$ cat config.mk
export PLATFORM = ihp-sg13g2
export DESIGN_NAME = ram_burst_master
export DESIGN_NICKNAME = d
export VERILOG_FILES = /design/src/rtl/ram_burst_pkg.sv /design/src/rtl/ram_burst_rdbuf.sv /design/src/rtl/ram_burst_master.sv
export SDC_FILE = /design/constraint.sdc
export NUM_CORES = 1
export LEC_CHECK = 0
export BUFFER_PORTS_ARGS = -buffer_cell sg13g2_buf_1
export CAP_MARGIN = 20
export CORE_UTILIZATION = 54
export DETAILED_ROUTE_END_ITERATION = 10
export GPL_TIMING_DRIVEN = 0
export PLACE_DENSITY = 0.79
export SYNTH_ARGS = -nofsm -noshare
export SYNTH_HDL_FRONTEND = slang
export SYNTH_SLANG_ARGS = --single-unit
$ cat constraint.sdc
create_clock -name clock -period 1.37 [get_ports clock]
set_input_delay 0.2055 -clock clock [delete_from_list [all_inputs] [get_ports clock]]
set_output_delay 0.2055 -clock clock [all_outputs]
set_load 0.05 [all_outputs]
$ cat src/rtl/ram_burst_pkg.sv
// Shared types and constants for the RAM burst master and its read buffer.
package ram_burst_pkg;

  localparam int DEF_DATA_WIDTH = 8;
  localparam int DEF_ADDR_WIDTH = 6;

  // Read buffer depth and the width needed to count 0..RDBUF_DEPTH entries.
  localparam int RDBUF_DEPTH = 2;
  localparam int RDBUF_CW    = $clog2(RDBUF_DEPTH + 1);

  typedef enum logic [2:0] {
    IDLE,
    WRITE,
    WFLUSH,
    READ,
    RDRAIN
  } state_e;

endpackage

$ cat src/rtl/ram_burst_rdbuf.sv
// Small synchronous FIFO holding RAM read data until the downstream consumer
// takes it. Push and pop may happen in the same cycle.
module ram_burst_rdbuf
  import ram_burst_pkg::*;
#(
  parameter int WIDTH = DEF_DATA_WIDTH
) (
  input  logic                clock,
  input  logic                reset,
  input  logic                push_i,
  input  logic [WIDTH-1:0]    data_i,
  input  logic                pop_i,
  output logic [WIDTH-1:0]    head_o,
  output logic [RDBUF_CW-1:0] count_o
);

  localparam int PTR_W = (RDBUF_DEPTH > 1) ? $clog2(RDBUF_DEPTH) : 1;

  logic [WIDTH-1:0]    mem_q [RDBUF_DEPTH];
  logic [PTR_W-1:0]    rd_ptr_q, wr_ptr_q;
  logic [RDBUF_CW-1:0] count_q;
  logic                push_en, pop_en;

  // Popping an empty buffer is a no-op; a push into a full buffer is only
  // honoured when a pop frees a slot in the same cycle.
  assign pop_en  = pop_i && (count_q != '0);
  assign push_en = push_i && ((count_q != RDBUF_CW'(RDBUF_DEPTH)) || pop_en);

  assign head_o  = mem_q[rd_ptr_q];
  assign count_o = count_q;

  // Storage, pointers and occupancy count.
  always_ff @(posedge clock) begin
    if (reset) begin
      // NOTE: the storage is only two words, so it is cleared on reset to give
      // rd_data a defined zero value; larger memories would not be reset.
      for (int i = 0; i < RDBUF_DEPTH; i++) mem_q[i] <= '0;
      rd_ptr_q <= '0;
      wr_ptr_q <= '0;
      count_q  <= '0;
    end else begin
      // NOTE: every register here uses <= so all updates see the values from
      // before this edge, independent of statement order.
      if (push_en) begin
        mem_q[wr_ptr_q] <= data_i;
        wr_ptr_q <= (wr_ptr_q == PTR_W'(RDBUF_DEPTH - 1)) ? '0 : wr_ptr_q + 1'b1;
      end
      if (pop_en) begin
        rd_ptr_q <= (rd_ptr_q == PTR_W'(RDBUF_DEPTH - 1)) ? '0 : rd_ptr_q + 1'b1;
      end
      count_q <= count_q + RDBUF_CW'(push_en) - RDBUF_CW'(pop_en);
    end
  end

endmodule

$ cat src/rtl/ram_burst_master.sv
// Burst initiator for a dual-port synchronous RAM: turns write/read burst
// commands into RAM write-port and read-port cycles with valid/ready streams.
module ram_burst_master
  import ram_burst_pkg::*;
#(
  parameter int DATA_WIDTH = DEF_DATA_WIDTH,
  parameter int ADDR_WIDTH = DEF_ADDR_WIDTH
) (
  input  logic                  clock,
  input  logic                  reset,
  input  logic                  cmd_valid,
  output logic                  cmd_ready,
  input  logic                  cmd_write,
  input  logic [ADDR_WIDTH-1:0] cmd_addr,
  input  logic [ADDR_WIDTH-1:0] cmd_len,
  input  logic                  wr_valid,
  output logic                  wr_ready,
  input  logic [DATA_WIDTH-1:0] wr_data,
  output logic                  rd_valid,
  input  logic                  rd_ready,
  output logic [DATA_WIDTH-1:0] rd_data,
  output logic                  busy,
  output logic [DATA_WIDTH-1:0] ram_data,
  output logic [ADDR_WIDTH-1:0] ram_write_addr,
  output logic                  ram_we,
  output logic [ADDR_WIDTH-1:0] ram_read_addr,
  input  logic [DATA_WIDTH-1:0] ram_q
);

  localparam int OCC_W = RDBUF_CW + 1;

  state_e                state_q, state_d;
  logic [ADDR_WIDTH-1:0] addr_q;        // next RAM address of the burst
  logic [ADDR_WIDTH-1:0] beats_q;       // beats remaining minus one
  logic                  inflight_q;    // a read was issued last cycle
  logic                  ram_we_q;
  logic [DATA_WIDTH-1:0] ram_data_q;
  logic [ADDR_WIDTH-1:0] ram_waddr_q;

  logic                  cmd_fire, wr_fire, rd_pop, issue, last_beat;
  logic [RDBUF_CW-1:0]   buf_count;
  logic [OCC_W-1:0]      occupancy;

  assign last_beat = (beats_q == '0);

  // State register.
  always_ff @(posedge clock) begin
    if (reset) state_q <= IDLE;
    else       state_q <= state_d;
  end

  // Next-state logic.
  always_comb begin
    // NOTE: the default assignment first means every path assigns state_d,
    // so no latch is inferred.
    state_d = state_q;
    case (state_q)
      IDLE:    if (cmd_fire) state_d = cmd_write ? WRITE : READ;
      WRITE:   if (wr_fire && last_beat) state_d = WFLUSH;
      WFLUSH:  state_d = IDLE;
      READ:    if (issue && last_beat) state_d = RDRAIN;
      RDRAIN:  if (!inflight_q && (buf_count == '0)) state_d = IDLE;
      default: state_d = IDLE;
    endcase
  end

  // Handshakes, read issue decision and RAM-facing outputs.
  always_comb begin
    cmd_ready = (state_q == IDLE);
    wr_ready  = (state_q == WRITE);
    busy      = (state_q != IDLE);
    rd_valid  = (buf_count != '0);
    cmd_fire  = cmd_valid && cmd_ready;
    wr_fire   = wr_valid && wr_ready;
    rd_pop    = rd_valid && rd_ready;
    // Buffer slots that will be taken once this cycle's pop and the
    // in-flight RAM read settle; a new read may go out only if one is free.
    // Counting the pop keeps reads at one per cycle while draining.
    occupancy = OCC_W'(buf_count) + OCC_W'(inflight_q) - OCC_W'(rd_pop);
    issue     = (state_q == READ) && (occupancy < OCC_W'(RDBUF_DEPTH));
    // The RAM registers the read address, so presenting the counter directly
    // lands the data on ram_q one cycle after the issue cycle.
    ram_read_addr  = addr_q;
    ram_we         = ram_we_q;
    ram_data       = ram_data_q;
    ram_write_addr = ram_waddr_q;
  end

  // Burst counters and the registered RAM write port.
  always_ff @(posedge clock) begin
    if (reset) begin
      addr_q      <= '0;
      beats_q     <= '0;
      inflight_q  <= 1'b0;
      ram_we_q    <= 1'b0;
      ram_data_q  <= '0;
      ram_waddr_q <= '0;
    end else begin
      ram_we_q   <= wr_fire;
      inflight_q <= issue;
      if (cmd_fire) begin
        addr_q  <= cmd_addr;
        beats_q <= cmd_len;
      end else if (wr_fire || issue) begin
        addr_q  <= addr_q + 1'b1;   // wraps modulo the RAM depth
        beats_q <= beats_q - 1'b1;
      end
      if (wr_fire) begin
        ram_data_q  <= wr_data;
        ram_waddr_q <= addr_q;
      end
    end
  end

  ram_burst_rdbuf #(
    .WIDTH (DATA_WIDTH)
  ) u_rdbuf (
    .clock   (clock),
    .reset   (reset),
    .push_i  (inflight_q),
    .data_i  (ram_q),
    .pop_i   (rd_pop),
    .head_o  (rd_data),
    .count_o (buf_count)
  );

endmodule

== Word-level counts from Yosys, hierarchy flattened ==
Memory sizes are Yosys's and may differ from the RTL's. A register that Yosys moved wholly into a read port is not among the register bits.
Index checks and enable logic that the tools add are counted.

* Input port bits: 34
* Register bits: 35
* Bits in latches: 0
* Word-level logic and storage cells: 70
* Bits in read-only memories: 0
* Memories kept: 1
* Output and inout port bits: 33
* RAM bits: 16

* Reductions and logical operators: 20
* Bitwise gates (word level): 0
* Multiplexer cells: 22
* Divide/modulo/power cells: 0
* Multiply operators: 0
* Add/subtract/negate cells: 8
* Shift-type cells: 0
* Magnitude comparators: 1
* Eq/ne operators: 8

{| class="wikitable"
|+ Memory list
! memory !! depth !! width !! rd ports !! clocked after Yosys merged registers in !! write ports !! line !! text
|-
| u_rdbuf.mem_q || 2 || 8 || 1 || 1 || 2 || ram_burst_rdbuf.sv:19 || <nowiki>logic [WIDTH-1:0] mem_q [RDBUF_DEPTH];</nowiki>
|}

{| class="wikitable"
|+ Operator list
! kind !! number
|-
| $mux 6 || 4
|-
| $mux 3 || 4
|-
| $pmux 3 s4 || 1
|-
| $mux 1 || 11
|-
| $logic_and 1x1->1 || 9
|-
| $mux 8 || 1
|-
| $reduce_or 8->1 || 1
|-
| $add 6x1->6 const B || 1
|-
| $logic_not 6->1 || 1
|-
| $ne 2x2->1 const B || 3
|-
| $sub 6x1->6 const B || 1
|-
| $ne 2x1->1 const B || 2
|-
| $reduce_and 4->1 || 1
|-
| $reduce_bool 2->1 || 2
|-
| $add 2x1->3 || 1
|-
| $eq 3x1->1 const B || 1
|-
| $eq 3x2->1 const B || 1
|-
| $eq 3x3->1 const B || 1
|-
| $logic_not 3->1 || 1
|-
| $lt 3x2->1 const B || 1
|-
| $reduce_bool 3->1 || 1
|-
| $sub 3x1->3 || 1
|-
| $add 1x1->1 const B || 2
|-
| $add 2x1->2 || 1
|-
| other kinds (5) || 6
|}

== Logic depth before layout (Yosys ltp) ==
Gate-level depths: netlist (run 1).

* Depth after elaboration: 10
* Gate-level depth with buffers: 8
* Depth with buffers taken out: 5

== By module ==
From an unflattened synthesis (run 1), not the netlist that was laid out.

* Cells, all modules: 332
* Area, all modules: 5169.2 um2

{| class="wikitable"
|+ By module, submodules not included
! module !! cells an instance !! area each (um2) !! seq. area each (um2) !! instances
|-
| ram_burst_master || 222 || 3287.6 || 1518.7 || 1
|-
| ram_burst_rdbuf || 110 || 1881.5 || 1028.8 || 1
|}

== Least setup slack after synthesis (run 1) ==
Ideal clock, no wire load.

* Path kind: flip-flop to output port
* Start point: register state_q[1]
* End point: output port busy
* Slack: -0.030 ns
* Buffers on the path: 1
* Required time: 1.165 ns
* Arrival time: 1.194 ns
* Cell stages (with the launch flop): 4
* Cells stage by stage: dfrbpq_1 buf_8 nor3_1 inv_1

* Word-level cells in the longest chain between the ends: 1

{| class="wikitable"
|+ RTL lines
! element !! line !! text
|-
| start, declared || ram_burst_master.sv:32 || <nowiki>state_e state_q, state_d;</nowiki>
|-
| start signal, assigned || ram_burst_master.sv:49 || <nowiki>else state_q <= state_d;</nowiki>
|-
| $reduce_bool 3->1 || ram_burst_master.sv:71 || <nowiki>busy = (state_q != IDLE);</nowiki>
|-
| end, declared || ram_burst_master.sv:22 || <nowiki>output logic busy,</nowiki>
|}

Every way passes these cells.

== Final worst setup path (run 1) ==
* Start point: register state_q[1]
* End point: register addr_q[1], in the netlist ram_read_addr[1]

* Word-level cells in the longest chain between the ends: 4
* Elaborated cells between the ends (all ways): 9
* Classes of those cells: eq/ne (2); mux (1); reduce/logical (6)

{| class="wikitable"
|+ RTL lines
! element !! line !! text
|-
| $eq 3x1->1 or $eq 3x2->1 (tied branches) || ram_burst_master.sv:70, ram_burst_master.sv:80 ||
|-
| $logic_and 1x1->1, on equally long branches || ram_burst_master.sv:74, ram_burst_master.sv:80 ||
|-
| $logic_or 1x1->1 || ram_burst_master.sv:104 || <nowiki>end else if (wr_fire || issue) begin</nowiki>
|-
| $reduce_bool 2->1 (no line) || - ||
|-
| end signal, assigned || ram_burst_master.sv:102 || <nowiki>addr_q <= cmd_addr;</nowiki>
|-
| end signal, assigned || ram_burst_master.sv:105 || <nowiki>addr_q <= addr_q + 1'b1;</nowiki>
|-
| end, declared || ram_burst_master.sv:33 || <nowiki>logic [ADDR_WIDTH-1:0] addr_q;</nowiki>
|}

Parallel ways exist; a longest one is shown, timed or not.
A chain may end at the register's enable or synchronous reset.

==> results of run 1 <==
where the power goes:
group | internal [mW] | switching (mW) | total, mW
Sequential | 2.18 | 0.0531 | 2.23
Combinational | 0.190 | 0.367 | 0.558
Clock | 0.251 | 0.324 | 0.576
Total | 2.62 | 0.745 | 3.37
worst max-delay path, delay by kind of cell, from the launching register on:
| kind | cells | cell delay (ps) |
|---|---|---|
| compound gates | 1 | 140 |
| buf+inv | 5 | 550 |
| flops | 1 | 200 |
| simple gates | 3 | 300 |
through the flow:
step / power [mW] / TNS (ps) / hold WS [ps] / setup slack [ps]
3_5_place_dp: 2.80 / -1500 / 287 / -220
2_1_floorplan: 2.65 / 0 / 272 / 8.14
6_report: 3.37 / 0 / 135 / 44.3
3_3_place_gp: 2.78 / 0 / 283 / 103
5_1_grt: 3.51 / -30.7 / 115 / -26.1
4_1_cts: 3.38 / 0 / 124 / 11.7
kinds of logic after synthesis:
kind of cell              count (synthesis)
AOI/OAI and AO/OA                        66
xor gates and xnor gates                  9
buffers and inverters                    38
DFF                                      52
muxes                                     9
other                                     1
and+or+nand+nor                         116
metal layers:
layer	global-route usage, %	part of all wire (%)
Metal5	0	0
Metal4	0.172	2.6
Metal3	11.2	41
Metal2	20.7	56
cell type report:
type                            count  share of cell area [%]
Tie cell                           52                    6.41
Clock inverter                      4                   0.370
Inverter                           21                    1.94
Sequential cell                    52                    43.3
Multi-Input combinational cell    200                    32.7
Buffer                             17                    3.14
Timing Repair Buffer               78                    9.92
Clock buffer                        9                    2.22
registers in the layout (all words and copies together), names as in the netlist, named ones only:
name,count
state_q,3
beats_q,6
u_rdbuf.mem_q,16
ram_write_addr,6
inflight_q,1
ram_data,8
u_rdbuf.wr_ptr_q,1
ram_read_addr,6
ram_we,1
u_rdbuf.rd_ptr_q,1
u_rdbuf.count_o,2
worst min path at each step:
stage / startpoint / to
floorplan: u_rdbuf.mem_q[0][0]$_SDFFCE_PN0P_ / u_rdbuf.mem_q[0][0]$_SDFFCE_PN0P_
global placement: u_rdbuf.mem_q[0][4]$_SDFFCE_PN0P_ / u_rdbuf.mem_q[0][4]$_SDFFCE_PN0P_
detailed placement: u_rdbuf.mem_q[0][2]$_SDFFCE_PN0P_ / u_rdbuf.mem_q[0][2]$_SDFFCE_PN0P_
CTS: wr_data[4] / ram_data[4]$_SDFFE_PP0P_
global route: wr_data[4] / ram_data[4]$_SDFFE_PP0P_
finish: wr_data[4] / ram_data[4]$_SDFFE_PP0P_
cell usage in the layout, fill, tap and decap left out, drive strengths merged, types with 6 or more instances in the layout:
cell / synthesis / layout
dfrbpq: 52 / 52
mux2: 9 / 9
nor2: 13 / 13
buf: 17 / 104
a22oi: 9 / 9
nor3: 12 / 12
and2: 6 / 6
inv: 21 / 25
nand2: 52 / 52
tiehi: 1 / 52
o21ai: 24 / 24
a21oi: 31 / 31
nand2b: 6 / 6
repair_timing:
item,4_1_cts,5_1_grt
endpoints found under the setup margin,13,20
gates cloned,0,0
setup buffers,3,0
resized for setup,3,6
hold endpoints to repair,0,0
pin swaps,2,3
==> results.md, run 1 <==
* XOR/XNOR Fraction of Synth Area at 2.74%
* CTS tree: built
* Synth Cell Area at between 4000 and 5000 um2
* Max-fanout violation count at 0
* Last element of the critical path: ram_read_addr[1]$_SDFFE_PP0P_
* FF-to-FF End: ram_read_addr[1]$_SDFFE_PP0P_
* Synth cell count leaders: dfrbpq_1 (52), nand2_1 (52), a21oi_1 (31), o21ai_1 (24), inv_1 (21)
* Critical Path AT at 1410 ps
* Yosys warns at 1
* Die Width at between 100 and 150 um
* GRT Total Usage at 7.74%
* Final hold vios at 0
* Fin crit period at approximately 1300 ps
* Complex-gate fraction of the synthesized area at about an eighth
* First-pass GRT wire length at 14300 um
* Fmax at around 0.75 GHz
* Slew margin rel. at a little under nine tenths
* Worst-Skew Late Latency at around 230 ps
* Syn Area/Cell at approximately 16 um2
* Register area share after synthesis at between 50% and 60%
* Share of layout cells above drive strength 1 at between 6 and 7%
* Lkg Pwr at between 150 and 200 nW
* Antenna viol nets, final at 0
* Nets@finish at ~470
* Grt ovf at 0
* Port Buf Inserts at 64
* RSZ-0062 raised after global routing: true
* Hold Crit Depth at 3
* Core Region at between 8000 and 9000 um2
* Die span in y at ~130 um
* Routed length on Metal4 at 231 um
* Row cnt at 24
* Remaining DRCs at 0
* Initial antenna violation count at 0
* Vias in the first global route at about 2300
* Worst-path clk slew at 50 ps
* Crit path cell chain: buf_8 > buf_4 > nor2_1 > nand3b_1 > buf_2 > buf_2 > buf_1 > nor2b_1 > a221oi_1
* Status: finished, final reports clean
* Crit Reg-Reg Startpoint: state_q[1]$_SDFFE_PP0P_
* CTS Hold Bufs at 0
* Placed cell area at approximately 5700 um2
* Post-DP HPWL at 7230 um
* Storage cell area at roughly 2500 um2
* Mux contribution to synthesized area at 3.43%
* Startpoint Class: flip-flop
* Drt pass-1 iters at 4
* Area fraction of the dominant cell type after synthesis at between 50% and 60%
* Launch point of the critical path: state_q[1]$_SDFFE_PP0P_
* Worst Skew at 5.67 ps
* Crit share post-route at between 90 and 100%
* N_taps at 0
* Routability Congestion at between 0.4 and 0.5
* Yosys reg bits at 52
* Util after Layout at 69.3%
* Reg2reg path depth at 9
* Cts bufs inserted at 9
* Starting density of the core at between 50% and 60%
* CP Max Fanout at 8
* Via count at between 2000 and 2500
* Yosys cell types at 28
* Peak supply drop at roughly 4.1 mV
* Max-cap violations at 0
* CP endpoint kind: flip-flop
* Slowest CP cell: dfrbpq_2
* Clock Path Buffers at 2
* Die area at about 17000 um2
* WL Metal3 at approximately 3700 um
* H-tree depth at 3
* Pwr per Cell Area at about 570 nW/um2
* CTS sink cnt at 52
* Worst path max stage delay at 200 ps
* CTS Root Cell: buf_4
* Top FF cell, synth: dfrbpq_1
* Fill cell count at roughly 460
* CP Class: reg2reg
* Reg2reg setup slack at approximately 44 ps
* Synth area leader: dfrbpq_1
* Multi-input gate area at between 1500 and 2000 um2
* Largest net degree at the start of global routing at 9
* Simple-Gate Fraction of Synth Area at about a fifth
* Metal2 WL at approximately 5100 um
* Via density at roughly 5.2
* Cells after synthesis at between 200 and 300
* Min-delay worst type: in2reg
* Routed WL per cell at ~21 um
* DRT iter0 DRCs at 170
* Area Overhead vs Synth at 23.7%
* N_diodes at 0
* Largest cells by area after synthesis: dfrbpq_1 (54%), nand2_1 (7.9%), a21oi_1 (5.9%)
* WP data required at 1460 ps
* Slew Limit Fails at 0
* Largest family of logic cells by synthesized area: simple AND/OR/NAND/NOR gates
* Post-route cell area at approximately 6000 um2
* Placed cells at about 420
* Worst Tran Pin Value at 367 ps
* Most common cell on crit path: buf_2
* Io pins at 67
* DRT Wirelength at 8970 um
* Layout Cells excl Fill at 433
* Final setup violating endpoints at 0
Power figures use the tool's default switching activity.
==> inputs of run 2 (changes only) <==
--- a/config.mk
+++ b/config.mk
@@ -7,6 +7,7 @@
 export LEC_CHECK = 0
 export BUFFER_PORTS_ARGS = -buffer_cell sg13g2_buf_1
 export CAP_MARGIN = 20
+export CORE_MARGIN = 24
 export CORE_UTILIZATION = 54
 export DETAILED_ROUTE_END_ITERATION = 10
 export GPL_TIMING_DRIVEN = 0
==> results.md, run 2 (synthesis results as in run 1) <==
* DRT Wirelength at 9960 um (+11%)
* Most common cell after layout, fill and taps aside: buf_1
* Antenna viol nets, final at 0 (unchanged)
* Crit path cell chain: inv_1 > a21oi_2 > and3_1 > buf_2 > buf_2 > buf_1 > nand2_1 > o21ai_1
* DRT iter0 DRCs at 154 (-9.4%)
* Max-cap violations at 0 (unchanged)
* CTS Hold Bufs at 0 (unchanged)
* Worst Skew at 5.60 ps (-0.0717 ps)
* Die Width at 142 um (+10%)
* Pwr per Cell Area at 572 nW/um2 (about the same)
* Crit share post-route at 91.6% (-5.2 points)
* CP endpoint kind: flip-flop
* Initial antenna violation count at 0 (unchanged)
* GRT Total Usage at 6.94% (-0.80 points)
* Slew Limit Fails at 0 (unchanged)
* Post-Place Worst Slack at -92.9 ps (+127 ps)
* Routed length on Metal4 at 217 um (-6.1%)
* Startpoint Class: flip-flop
* CTS Root Cell: buf_4
* Drt pass-1 iters at 4 (unchanged)
* Util after Layout at 69.8% (+0.45 points)
* Clock Path Buffers at 2 (unchanged)
* Hold_ws at 138 ps (+3.74 ps)
* Grt ovf at 0 (unchanged)
* Status: finished, final reports clean
* Final hold vios at 0 (unchanged)
* WP data required at 1470 ps (about the same)
* Via count at 2319 (+3.3%)
* Fmax at 0.797 GHz (+5.6%)
* Starting density of the core at 56.1% (unchanged)
* WL Metal3 at 4050 um (+10%)
* H-tree depth at 3 (unchanged)
* Port Buf Inserts at 64 (unchanged)
* Peak supply drop at 6.64 mV (+60%)
* Worst path max stage delay at 250 ps (+50 ps)
* Largest net degree at the start of global routing at 9 (unchanged)
* Max-fanout violation count at 0 (unchanged)
* Io pins at 67 (unchanged)
* Routed WL per cell at 22.8 um (+10%)
* Die area at 20100 um2 (+21%)
* Final setup violating endpoints at 0 (unchanged)
* CTS tree: built
* Total power at 3.39 mW (+0.68%)
* Top reg by flops: u_rdbuf.mem_q
* Metal2 WL at 5700 um (+13%)
* N_taps at 0 (unchanged)
* Remaining DRCs at 0 (unchanged)
* Core Region at 8490 um2 (unchanged)
* Vias in the first global route at 2398 (+6.5%)
* First-pass GRT wire length at 15400 um (+8.0%)
* Row cnt at 24 (unchanged)
* Slew margin rel. at 84.6% (-0.75 points)
* Max FFs per register at 16 (unchanged)
* Most common cell on crit path: buf_2
* Nets@finish at 468 (+0.65%)
* Fin crit period at 1260 ps (-70.6 ps)
* Routability Congestion at 0.537 (+13%)
* Cts bufs inserted at 9 (unchanged)
* Commonest non-fill, non-tap cells in the layout: buf_1 (83), tiehi (52), nand2_1 (51), dfrbpq_1 (51), a21oi_1 (30)
* Worst-path clk slew at 50 ps (about the same)
* Min-delay worst type: in2reg
* Die span in y at 142 um (+10%)
* CP Class: reg2reg
* Final Worst Setup Slack at 115 ps (+70.6 ps)
* Slowest CP cell: dfrbpq_1
* Area Overhead vs Synth at 24.5%
* CTS sink cnt at 52 (unchanged)
* Critical Path AT at 1350 ps (-60 ps)
* N_diodes at 0 (unchanged)
* CP Max Fanout at 8 (unchanged)
* Worst Tran Pin Value at 386 ps (+18.9 ps)
* Worst-Skew Late Latency at 230 ps (about the same)
* Fill cell count at 429 (-6.9%)
* Lkg Pwr at 186 nW (+3.0%)
* Post-DP HPWL at 7890 um (+9.1%)
* Via density at 5.32 (+2.5%)
* Share of layout cells above drive strength 1 at 6.88% (+0.65 points)
==> run 2: cell types whose count changed in the layout (fill, tap and decap cells not counted), sizes merged <==
cell / delta
buf: +3
==> run 2: layout make-up <==
class	count	area, um2	share of cell area [%]
Timing Repair Buffer	81	608	10.3
Inverter	21	114	1.93
Buffer	17	191	3.21
Clock inverter	4	21.8	0.367
Multi-Input combinational cell	200	1930	32.6
Clock buffer	9	131	2.20
Tie cell	52	377	6.37
Sequential cell	52	2550	43.0
==> run 2: what timing repair did <==
item | CTS | global route
resized for setup | 4 | 9
endpoints found under the setup margin | 15 | 23
pin swaps | 1 | 2
endpoints found under the hold margin | 0 | 0
setup buffers | 3 | 3
==> run 2: worst max-delay path: cells and delay by family, from the launching register on <==
kind,cells,cell delay [ps]
buffers and inverters,4,490
flip-flops,1,250
AND/OR/NAND/NOR,2,220
AO/OA/AOI/OAI,2,160
==> run 2: metrics by stage <==
| step | cell area [um2] | setup TNS (ps) | std cells |
|---|---|---|---|
| 4_1_cts | 5870 | 0 | 433 |
| 6_report | 5930 | 0 | 436 |
| 3_3_place_gp | 5600 | 0 | 406 |
| 3_5_place_dp | 5680 | -843 | 417 |
| 5_1_grt | 5930 | -10.9 | 436 |
| 2_1_floorplan | 5140 | 0 | 342 |
==> run 2: power breakdown <==
group | switching (mW) | internal (mW)
Clock | 0.321 | 0.251
Combinational | 0.381 | 0.199
Sequential | 0.0561 | 2.18
Total | 0.759 | 2.63
==> run 2: routing by layer <==
metal   up-vias  track usage, %  share of wire, %
Metal4        0               0               2.2
Metal1     1261               -                 -
Metal5        -               0                 0
Metal3       56            10.4                41
Metal2     1002            18.3                57
==> run 2: worst paths after layout <==
path                                               start                                 to  slack, ps  cells past startpoint
worst max-delay path               inflight_q$_SDFF_PP0_  u_rdbuf.mem_q[0][6]$_SDFFCE_PN0P_        110                      8
worst min-delay path                            ram_q[0]  u_rdbuf.mem_q[0][0]$_SDFFCE_PN0P_        140                      3
worst max register to register     inflight_q$_SDFF_PP0_  u_rdbuf.mem_q[0][6]$_SDFFCE_PN0P_        110                      8
worst min register to register  ram_data[3]$_SDFFE_PP0P_           ram_data[3]$_SDFFE_PP0P_        300                      2
==> inputs of run 3 (changes only) <==
--- a/config.mk
+++ b/config.mk
@@ -5,6 +5,7 @@
 export SDC_FILE = /design/constraint.sdc
 export NUM_CORES = 1
 export LEC_CHECK = 0
+export ABC_AREA = 1
 export BUFFER_PORTS_ARGS = -buffer_cell sg13g2_buf_1
 export CAP_MARGIN = 20
 export CORE_MARGIN = 24
==> results.md, run 3 <==
* Fill cell count at 436 (+1.6%)
* Die area at 20000 um2 (-0.70%)
* Area Overhead vs Synth at 23.5%
* Reg2reg path depth at 11 (+3)
* DRT iter0 DRCs at 153 (-0.65%)
* Largest net degree at the start of global routing at 9 (unchanged)
* First-pass GRT wire length at 15200 um (-1.6%)
* Initial antenna violation count at 0 (unchanged)
* H-tree depth at 3 (unchanged)
* Metal2 WL at 5180 um (-9.0%)
* CP Class: reg2out
* Max FFs per register at 16 (unchanged)
* Die span in y at 141 um (-0.35%)
* P_int at 3.31 mW (+26%)
* Count leader, synth: a21oi_1
* Startpoint Class: flip-flop
* Final setup violating endpoints at 0 (unchanged)
* Syn Area/Cell at 15.3 um2 (-6.5%)
* Gate power share at 34.4% (+17 points)
* HP Start: ram_q[2]
* CP endpoint kind: output port
* Routed WL per cell at 21.3 um (-6.8%)
* Critical Path AT at 1060 ps (-290 ps)
* Routability Congestion at 0.539 (+0.35%)
* Routed length on Metal4 at 286 um (+32%)
* Largest delay contributor family on the critical path: buffers and inverters
* Row cnt at 24 (unchanged)
* Nets@finish at 483 (+3.2%)
* Cells after synthesis at 308 (+5.8%)
* CTS Hold Bufs at 0 (unchanged)
* Remaining DRCs at 0 (unchanged)
* Fin crit period at 1270 ps (+14.5 ps)
* Crit path cell chain: buf_1 > buf_2 > nor2_1 > a21oi_1 > buf_2
* Slowest CP cell: dfrbpq_1
* WP data required at 1160 ps (-310 ps)
* WHS Endpoint: u_rdbuf.mem_q[1][2]$_SDFFCE_PN0P_
* CTS Root Cell: buf_4
* Post-Place Worst Slack at -36.4 ps (+56.5 ps)
* Status: finished, final reports clean
* Clk pwr share at 11.8% (-5.1 points)
* Psw at 1.62 mW (+110%)
* Starting density of the core at 55.8% (-0.31 points)
* Drt pass-1 iters at 4 (unchanged)
* CTS tree: built
* WL Metal3 at 4130 um (+2.1%)
* Yosys cell types at 26 (-7.1%)
* Worst Tran Pin Value at 322 ps (-64.4 ps)
* N_diodes at 0 (unchanged)
* DRT Wirelength at 9600 um (-3.6%)
* Vias in the first global route at 2442 (+1.8%)
* Die Width at 141 um (-0.35%)
* Via count at 2361 (+1.8%)
* Pwr per Cell Area at 849 nW/um2 (+48%)
* Switching Share at 32.9% (+10 points)
* Crit Reg-Reg Startpoint: u_rdbuf.count_o[0]$_SDFF_PP0_
* Core Region at 8450 um2 (-0.51%)
* Final Worst Setup Slack at 100 ps (-14.5 ps)
* CP Max Fanout at 8 (unchanged)
* GRT Total Usage at 6.89% (-0.051 points)
* Max-cap violations at 0 (unchanged)
* Synth Cell Area at 4710 um2 (-1.1%)
* Post-DP HPWL at 7760 um (-1.6%)
* Fmax at 0.788 GHz (-1.1%)
* Reg2reg setup slack at 110 ps (about the same)
* Yosys warns at 1 (unchanged)
* Final hold vios at 0 (unchanged)
* Peak supply drop at 14.9 mV (+120%)
* Top reg by flops: u_rdbuf.mem_q
* Reg power frac at 53.8% (-12 points)
* RSZ-0062 raised after global routing: true
* Lkg Pwr at 188 nW (+0.69%)
* Antenna viol nets, final at 0 (unchanged)
* Largest cells by area after synthesis: dfrbpq_1 (54%), a21oi_1 (10%), o21ai_1 (8.7%)
* Count of buffer and inverter cells on the critical path at 3 (-1)
* Cts bufs inserted at 9 (unchanged)
* Slew margin rel. at 87.2% (+2.6 points)
* Slew Limit Fails at 0 (unchanged)
* Hold Crit Depth at 3 (unchanged)
* Yosys reg bits at 52 (unchanged)
* Worst-Skew Late Latency at 230 ps (about the same)
* FF-to-FF End: ram_read_addr[4]$_SDFFE_PP0P_
* Hold_ws at 144 ps (+6.08 ps)
* Most common cell after layout, fill and taps aside: buf_1
* Synth cell count leaders: a21oi_1 (54), dfrbpq_1 (52), inv_1 (46), o21ai_1 (45), nand2_1 (37)
* CTS sink cnt at 52 (unchanged)
* Share of layout cells above drive strength 1 at 6.87% (-0.0071 points)
* Io pins at 67 (unchanged)
* Worst Skew at 5.91 ps (+0.308 ps)
* Crit share post-route at 92.7% (+1.1 points)
* Worst-path clk slew at 50 ps (about the same)
* Max-fanout violation count at 0 (unchanged)
* Via density at 5.24 (-1.6%)
* Top FF cell, synth: dfrbpq_1
* Commonest non-fill, non-tap cells in the layout: buf_1 (79), a21oi_1 (54), dfrbpq_1 (52), tiehi (52), inv_1 (50)
* Port Buf Inserts at 66 (+3.1%)
* Synth area leader: dfrbpq_1
* Clock Path Buffers at 2 (unchanged)
* Min-delay worst type: in2reg
* Register area share after synthesis at 54.1% (+0.57 points)
* Area fraction of the dominant cell type after synthesis at 54.1% (+0.57 points)
* Most common cell on crit path: buf_2
* Util after Layout at 68.8% (-0.95 points)
* N_taps at 0 (unchanged)
* Worst path max stage delay at 260 ps (about the same)
* Grt ovf at 0 (unchanged)
* Post-CTS setup buffer count at 0 (-3)
[run 3: changes by cell type in the layout (fill, tap and decap cells not counted), sizes merged, moves of 5 or more]
cell and delta:
a21oi +24, a22oi -9, and2 -5, buf -7, inv +28, mux2 -9
nand2 -14, nand3 +5, nor2 +8, nor3 -6, o21ai +21
[run 3: worst max-delay path by stage]
stage	startpoint	cells after the start	endpoint	slack (ps)
after floorplan	state_q[0]$_SDFFE_PP0P_	9	ram_read_addr[3]$_SDFFE_PP0P_	210
after global placement	reset	5	u_rdbuf.mem_q[1][7]$_SDFFCE_PN0P_	190
after detailed placement	rd_ready	12	ram_read_addr[4]$_SDFFE_PP0P_	-40
after CTS	flip-flop	5	rd_data[2]	40
after global routing	u_rdbuf.count_o[0]$_SDFF_PP0_	11	ram_read_addr[4]$_SDFFE_PP0P_	-4
final	flip-flop	5	rd_data[2]	100
[run 3: repair_timing]
item	in CTS	in global routing
endpoints found under the hold margin	0	0
resized for setup	2	3
endpoints found under the setup margin	2	22
[run 3: per-stage QoR]
step	setup TNS [ps]	cell area [um2]	cells	power [mW]
2_1_floorplan	0	5080	359	3.94
3_3_place_gp	0	5560	425	4.29
3_5_place_dp	-44.9	5650	438	4.37
4_1_cts	0	5810	451	4.94
5_1_grt	-4.13	5820	451	5.19
6_report	0	5820	451	4.94
[run 3: layer usage]
metal,share of wire (%),vias up,global-route usage [%]
Metal1,-,1271,-
Metal2,54,1031,18.2
Metal3,43,59,10.1
Metal4,3.0,0,0.211
Metal5,0,-,0
[run 3: area by class of cell]
cell class | count | area, um2 | share of cell area, %
clock buffer | 9 | 131 | 2.25
sequential | 52 | 2550 | 43.8
buffer | 12 | 165 | 2.84
inverter | 49 | 276 | 4.74
timing repair buffer | 79 | 582 | 10.0
clock inverter | 4 | 21.8 | 0.374
multi-input combinational | 194 | 1710 | 29.5
tie | 52 | 377 | 6.49
[run 3: cell families (layout without fill, tap and decap cells)]
logic type	Yosys count	in the layout	synth area share [%]
flops	52	52	54.1
simple gates	89	89	15.5
buf+inv	61	153	9.36
xor+xnor	5	5	1.54
compound gates	100	100	19.4
other cells	1	52	0.154
[run 3: worst reg2reg max path: cells and delay by family (launching register included)]
family / cells / stage delay, ps
AO/OA/AOI/OAI: 3 / 270
buffers and inverters: 4 / 350
flip-flops: 1 / 190
AND/OR/NAND/NOR: 4 / 320
[run 3: power by group through the flow]
stage	registers [mW]	logic, mW	clock network, mW
6_report	2.66	1.70	0.584
5_1_grt	2.68	1.85	0.655
4_1_cts	2.65	1.69	0.597
3_5_place_dp	2.68	1.69	0
3_3_place_gp	2.67	1.62	0
2_1_floorplan	2.93	1.01	0
